===== config.mk =====
export PLATFORM = asap7
export DESIGN_NAME = mult_seq
export DESIGN_NICKNAME = d
export VERILOG_FILES = /design/src/rtl/mult_seq_pkg.sv /design/src/rtl/mult_seq_cla.sv /design/src/rtl/mult_seq.sv
export SDC_FILE = /design/constraint.sdc
export NUM_CORES = 1
export LEC_CHECK = 0
export ABC_AREA = 1
export BUFFER_PORTS_ARGS = -buffer_cell BUFx2_ASAP7_75t_R
export CORE_MARGIN = 1
export CORE_UTILIZATION = 45
export CORNER = TC
export DETAILED_ROUTE_END_ITERATION = 16
export HOLD_SLACK_MARGIN = 8.0
export PLACE_DENSITY_LB_ADDON = 0.08
export SETUP_SLACK_MARGIN = 15.0
export SLEW_MARGIN = 20
export SYNTH_ARGS = -nofsm -noshare
export SYNTH_HDL_FRONTEND = slang
export SYNTH_SLANG_ARGS = --single-unit

===== constraint.sdc =====
# times in ps, capacitances in fF
create_clock -name clock -period 1250 [get_ports clock]
set_input_delay 250 -clock clock [delete_from_list [all_inputs] [get_ports clock]]
set_output_delay 250 -clock clock [all_outputs]
set_load 5 [all_outputs]

===== src/rtl/mult_seq_pkg.sv =====
// -----------------------------------------------------------------------------
// mult_seq_pkg
// Shared definitions for the sequential Booth multiplier and for any logic
// (ALU issue, stall control) that needs to track the multiplier's progress.
//   MULT_ITER    : default Booth iteration count (equals operand width)
//   mult_state_e : multiplier FSM state encoding
//   sext33       : sign-extend a 32-bit operand into the 33-bit accumulator
// -----------------------------------------------------------------------------
package mult_seq_pkg;

  localparam int MULT_ITER = 32;

  typedef enum logic [1:0] {
    ST_IDLE = 2'd0,
    ST_RUN  = 2'd1,
    ST_DONE = 2'd2
  } mult_state_e;

  function automatic logic [32:0] sext33(input logic [31:0] v);
    return {v[31], v};
  endfunction

endpackage


===== src/rtl/mult_seq_cla.sv =====
// -----------------------------------------------------------------------------
// cla
// 32-bit adder built from eight 4-bit carry-lookahead groups, rippling the
// group carry between groups.
//   A, B     : addends
//   Cin      : carry in (used as the +1 of a two's complement subtract)
//   S        : 32-bit sum
//   prevCout : carry into bit 31 (for signed overflow detection by callers)
//   Cout     : carry out of bit 31
// -----------------------------------------------------------------------------
module cla (
  input  logic [31:0] A,
  input  logic [31:0] B,
  input  logic        Cin,
  output logic [31:0] S,
  output logic        prevCout,
  output logic        Cout
);

  logic [31:0] g;
  logic [31:0] p;
  logic [32:0] c;

  // Generate/propagate and per-group lookahead carries.
  always_comb begin
    g    = A & B;
    p    = A ^ B;
    c    = '0;
    c[0] = Cin;
    for (int blk = 0; blk < 8; blk++) begin
      c[blk*4+1] = g[blk*4] | (p[blk*4] & c[blk*4]);
      c[blk*4+2] = g[blk*4+1] | (p[blk*4+1] & g[blk*4])
                 | (p[blk*4+1] & p[blk*4] & c[blk*4]);
      c[blk*4+3] = g[blk*4+2] | (p[blk*4+2] & g[blk*4+1])
                 | (p[blk*4+2] & p[blk*4+1] & g[blk*4])
                 | (p[blk*4+2] & p[blk*4+1] & p[blk*4] & c[blk*4]);
      c[blk*4+4] = g[blk*4+3] | (p[blk*4+3] & g[blk*4+2])
                 | (p[blk*4+3] & p[blk*4+2] & g[blk*4+1])
                 | (p[blk*4+3] & p[blk*4+2] & p[blk*4+1] & g[blk*4])
                 | (p[blk*4+3] & p[blk*4+2] & p[blk*4+1] & p[blk*4] & c[blk*4]);
    end
    S        = p ^ c[31:0];
    prevCout = c[31];
    Cout     = c[32];
  end

endmodule


===== src/rtl/mult_seq.sv =====
// -----------------------------------------------------------------------------
// mult_seq
// Sequential radix-2 Booth multiplier, one Booth step per clock, sharing a
// single 32-bit CLA for every add/subtract.
//   clock          : clock, all state on rising edge
//   reset          : synchronous active-high reset
//   ctrl_MULT      : start pulse, accepted only in IDLE
//   data_operandA  : multiplicand (two's complement)
//   data_operandB  : multiplier (two's complement)
//   data_result    : low 32 bits of product, held until the next completion
//   data_exception : product does not fit in signed 32 bits
//   data_resultRDY : one-cycle pulse in the DONE cycle
// Start in cycle 0 gives data_resultRDY in cycle ITER+1.
// -----------------------------------------------------------------------------
module mult_seq
  import mult_seq_pkg::*;
#(
  parameter int ITER = MULT_ITER
) (
  input  logic        clock,
  input  logic        reset,
  input  logic        ctrl_MULT,
  input  logic [31:0] data_operandA,
  input  logic [31:0] data_operandB,
  output logic [31:0] data_result,
  output logic        data_exception,
  output logic        data_resultRDY
);

  mult_state_e state_q, state_d;
  logic [5:0]  count_q, count_d;
  logic [32:0] acc_q, acc_d;
  logic [31:0] q_q, q_d;
  logic        qm1_q, qm1_d;
  logic [31:0] a_q, a_d;
  logic [31:0] result_q, result_d;
  logic        exc_q, exc_d;
  logic        rdy_q, rdy_d;

  logic [32:0] addend;
  logic        add_cin;
  logic [31:0] cla_sum;
  logic        cla_cout;
  logic        cla_prevcout_unused;
  logic        sum_msb;
  logic [32:0] sh_acc;
  logic [31:0] sh_q;

  // Booth recoding: pick +A, -A (as ~A + 1) or zero for this step.
  always_comb begin
    addend  = 33'd0;
    add_cin = 1'b0;
    case ({q_q[0], qm1_q})
      2'b01: begin
        addend  = sext33(a_q);
        add_cin = 1'b0;
      end
      2'b10: begin
        addend  = sext33(~a_q);
        add_cin = 1'b1;
      end
      default: begin
        addend  = 33'd0;
        add_cin = 1'b0;
      end
    endcase
  end

  cla u_cla (
    .A        (acc_q[31:0]),
    .B        (addend[31:0]),
    .Cin      (add_cin),
    .S        (cla_sum),
    .prevCout (cla_prevcout_unused),
    .Cout     (cla_cout)
  );

  // Bit 32 of the sum is rebuilt from the CLA carry; the 33-bit accumulator
  // keeps the -(-2^31) subtract from overflowing.
  always_comb begin
    sum_msb = acc_q[32] ^ addend[32] ^ cla_cout;
    sh_acc  = {sum_msb, sum_msb, cla_sum[31:1]};
    sh_q    = {cla_sum[0], q_q[31:1]};
  end

  // FSM next state, datapath next values and registered outputs.
  always_comb begin
    state_d  = state_q;
    count_d  = count_q;
    acc_d    = acc_q;
    q_d      = q_q;
    qm1_d    = qm1_q;
    a_d      = a_q;
    result_d = result_q;
    exc_d    = exc_q;
    rdy_d    = 1'b0;
    case (state_q)
      ST_IDLE: begin
        if (ctrl_MULT) begin
          a_d     = data_operandA;
          acc_d   = 33'd0;
          q_d     = data_operandB;
          qm1_d   = 1'b0;
          count_d = 6'd0;
          state_d = ST_RUN;
        end
      end
      ST_RUN: begin
        acc_d   = sh_acc;
        q_d     = sh_q;
        qm1_d   = q_q[0];
        count_d = count_q + 6'd1;
        // Outputs are registered on the final step so they are valid in DONE.
        if (count_q == 6'(ITER - 1)) begin
          state_d  = ST_DONE;
          rdy_d    = 1'b1;
          result_d = sh_q;
          exc_d    = (sh_acc[31:0] != {32{sh_q[31]}});
        end
      end
      ST_DONE: begin
        state_d = ST_IDLE;
      end
      default: begin
        state_d = ST_IDLE;
      end
    endcase
  end

  // State and datapath registers with synchronous reset.
  always_ff @(posedge clock) begin
    if (reset) begin
      state_q  <= ST_IDLE;
      count_q  <= 6'd0;
      acc_q    <= 33'd0;
      q_q      <= 32'd0;
      qm1_q    <= 1'b0;
      a_q      <= 32'd0;
      result_q <= 32'd0;
      exc_q    <= 1'b0;
      rdy_q    <= 1'b0;
    end else begin
      state_q  <= state_d;
      count_q  <= count_d;
      acc_q    <= acc_d;
      q_q      <= q_d;
      qm1_q    <= qm1_d;
      a_q      <= a_d;
      result_q <= result_d;
      exc_q    <= exc_d;
      rdy_q    <= rdy_d;
    end
  end

  assign data_result    = result_q;
  assign data_exception = exc_q;
  assign data_resultRDY = rdy_q;

endmodule


==> impl_metrics.toml <==
[yosys]
synth_compound_area_share_pct = 28.1
synth-main-ff-cell = "DFFHQNx1"
synth_xor_area_share_pct = 3.07
synthCells = 1005
avgSynthCellArea_sq_um = 0.121
netlist_area_sq_um = 121
netlist-cell-type-count = 39
ys_async_sr_fraction_pct = 0
ys_seq_elements = 139
synthAdderAreaFrac_pct = 3.48
synth_comb_area_leader = "compound AO/OA/AOI/OAI gates"
yosys.area_share.simple_pct = 20.1
ys.warnings.count = 1
yosysSeqAreaShare_pct = 33.5
synthesis.nets = 1092

[cells_and_area]
antenna_cells = 0
fin_nets = 1144
drive_gt1_share_pct = 29.9
mostFrequentLayoutCells = "INVx1, DFFHQNx1, BUFx2"
multi_input_area_sq_um = 66.3
stdcell_count = 1190
area_growth_pct = 10.6
nFillCells = 1458
layout.cells.most_common = "INVx1"
post-route-util_pct = 50.5
register_area_sq_um = 40.5
final_area_sq_um = 134

[critical_path]
reg2reg_slack_ps = 394
crit_path_max_fanout = 25
cp.required_ps = 1327
worstSetupStartpointType = "flop"
arrival_ps = 933
crit_type = "reg -> reg"
end_kind = "flop"
r2r_cells = 25

[pwr]
leakage_nw = 119
ir_worst_vdd_mv = 1.04
seqPwrFrac_pct = 37.2
power_frac_clock_pct = 44.3
power.internal_w = 0.000284
power_density_nw_per_um2 = 2940
power.switching_w = 0.000110
switching_share_pct = 27.8
combPwrFrac_pct = 18.6

[route]
ant_nets = 0
routed_via_density = 6.99
drt_iter0_drc = 228
vias = 8322
drcViolationCount = 0
drt-total-wl_um = 2420
firstDrtPassIters = 4
wl_per_cell_um = 2.03

[hold_path]
hold_path.class = "reg -> reg"
hold_depth = 2

[clock_tree]
clockBufferDepth = 2
tritoncts = "built"
clkTransAtPathRegs_ps = 18
clk_latency_ps = 85
cts_resized = 0
hold_buffers = 0
cts_made_buffers = 17
post-cts-setup-buffers = 0
clock-sinks = 139
cts_root_buffer = "BUFx4"
htreeDepth = 4

[sta]
fin_ws_ps = 394
fin_crit_ps = 856
fmax_ghz = 1.17
tightest_slew_ps = 218
rsz0062_at_grt = "no"
finClkSkew_ps = 7.03
fin_crit_sh_pct = 68.5
hold_viol_final = 0
setup_tns_ps = 0
setup_viol = 0
slew_viol_final = 0
relSlewSlack_pct = 31.9

[grt]
grt-ovfl-total = 0
grt_pass1_vias = 7876
grt_max_degree = 88
grt_pass1_wl_um = 3880
grt_use_total_pct = 8.77

[placement]
io_buffer_count = 100
dp.cells = 1156
place_area_sq_um = 126
place_congestion = 0.551
place_ws_ps = 397
dp_hpwl_um = 1640

[die]
ioPinCount = 101
die_area_sq_um = 339
core-area_sq_um = 265
die_height_um = 18.4
die_w_um = 18.4
rows = 60
start_util_pct = 45.7

[run_status]
status = "completed"

[run]
cap_violations = 0
==> power groups by stage <==
stage / combinational, W / sequential, W / clock [W]
final: 0.0000730 / 0.000146 / 0.000174
after global routing: 0.0000772 / 0.000147 / 0.000180
after CTS: 0.0000732 / 0.000147 / 0.000176
after detailed placement: 0.0000730 / 0.000151 / 0
after global placement: 0.0000730 / 0.000151 / 0
after floorplan: 0.0000663 / 0.000150 / 0
==> Yosys cell counts (6+ instances only) <==
cell / n / area [sq um]
OAI21x1: 88 / 10.3
AND3x1: 36 / 3.15
NOR2x1: 57 / 4.99
NAND3x1: 12 / 1.92
BUFx2: 62 / 4.52
INVx1: 181 / 7.92
XOR2x2: 15 / 2.41
XNOR2x2: 6 / 0.962
OAI22x1: 12 / 1.75
AND2x2: 55 / 4.81
OA21x2: 15 / 1.53
NAND2x1: 36 / 3.15
AO21x1: 67 / 5.86
AOI21x1: 26 / 3.03
AO32x1: 23 / 2.68
BUFx3: 7 / 0.612
FAx1: 20 / 4.08
OR3x1: 36 / 3.15
DFFHQNx1: 139 / 40.5
OA211x2: 74 / 8.63
==> per-layer routing <==
layer | wire (um) | share of wire [%] | GRT usage, % | vias up
M7 | 0 | 0 | 0 | -
M6 | 0 | 0 | 0 | 0
M5 | 58 | 2.4 | 2.16 | 0
M4 | 175 | 7.2 | 3.06 | 66
M3 | 1170 | 48 | 17.1 | 292
M2 | 1010 | 42 | 20.6 | 4574
M1 | - | - | - | 3390
==> worst max-delay path, stage by stage (launching register included) <==
cell and delay (ps):
DFFHQNx1 118, INVx4 45, NAND2x2 73, NOR2x1 25, AO21x1 31, FAx1 49, NOR2x1 25, AOI21x1 23
NOR2x1 15, OAI21x1 14, AOI21x1 14, NAND2x1 15, AOI21x1 18, OAI21x1 16, AOI21x1 15, NOR2x1 19
FAx1 27, FAx1 36, FAx1 75, INVx1 18, AND5x1 42, AND4x1 34, AOI21x1 11, OR5x1 52
AOI21x1 17, AOI21x1 10
==> path summary, 6_finish.rpt <==
kind	startpoint	end
max	q_q[0]	data_exception
min	q_q[3]	data_result[2]
max reg2reg	q_q[0]	data_exception
min reg2reg	q_q[3]	data_result[2]
==> stage by stage <==
stage | total power, W | hold WS [ps]
after floorplan | 0.000216 | 64.3
after global placement | 0.000224 | 69.0
after detailed placement | 0.000224 | 69.1
after CTS | 0.000396 | 69.4
after global routing | 0.000404 | 72.0
final | 0.000394 | 68.8
==> flip-flops by register name (all words and copies together), names as in the netlist <==
signal and flops:
data_resultRDY 1, a_q 32, acc_q 32, data_result 32, q_q 32, count_q 6, state_q 2, qm1_q 1
data_exception 1
==> cell type report <==
type	count	area share, %
Multi-Input combinational cell	607	49.5
Tap cell	120	2.61
Clock buffer	25	4.68
Clock inverter	7	0.773
Inverter	184	6.13
Sequential cell	139	30.3
Timing Repair Buffer	108	6.05
==> cells by family (layout without fill, tap and decap cells) <==
family,after synthesis,count (layout)
compound gates,307,307
xor+xnor,23,23
fa+ha+maj,21,21
buf+inv,259,324
flops,139,139
simple gates,256,256
Note: power is estimated with default switching activity, not from simulation.
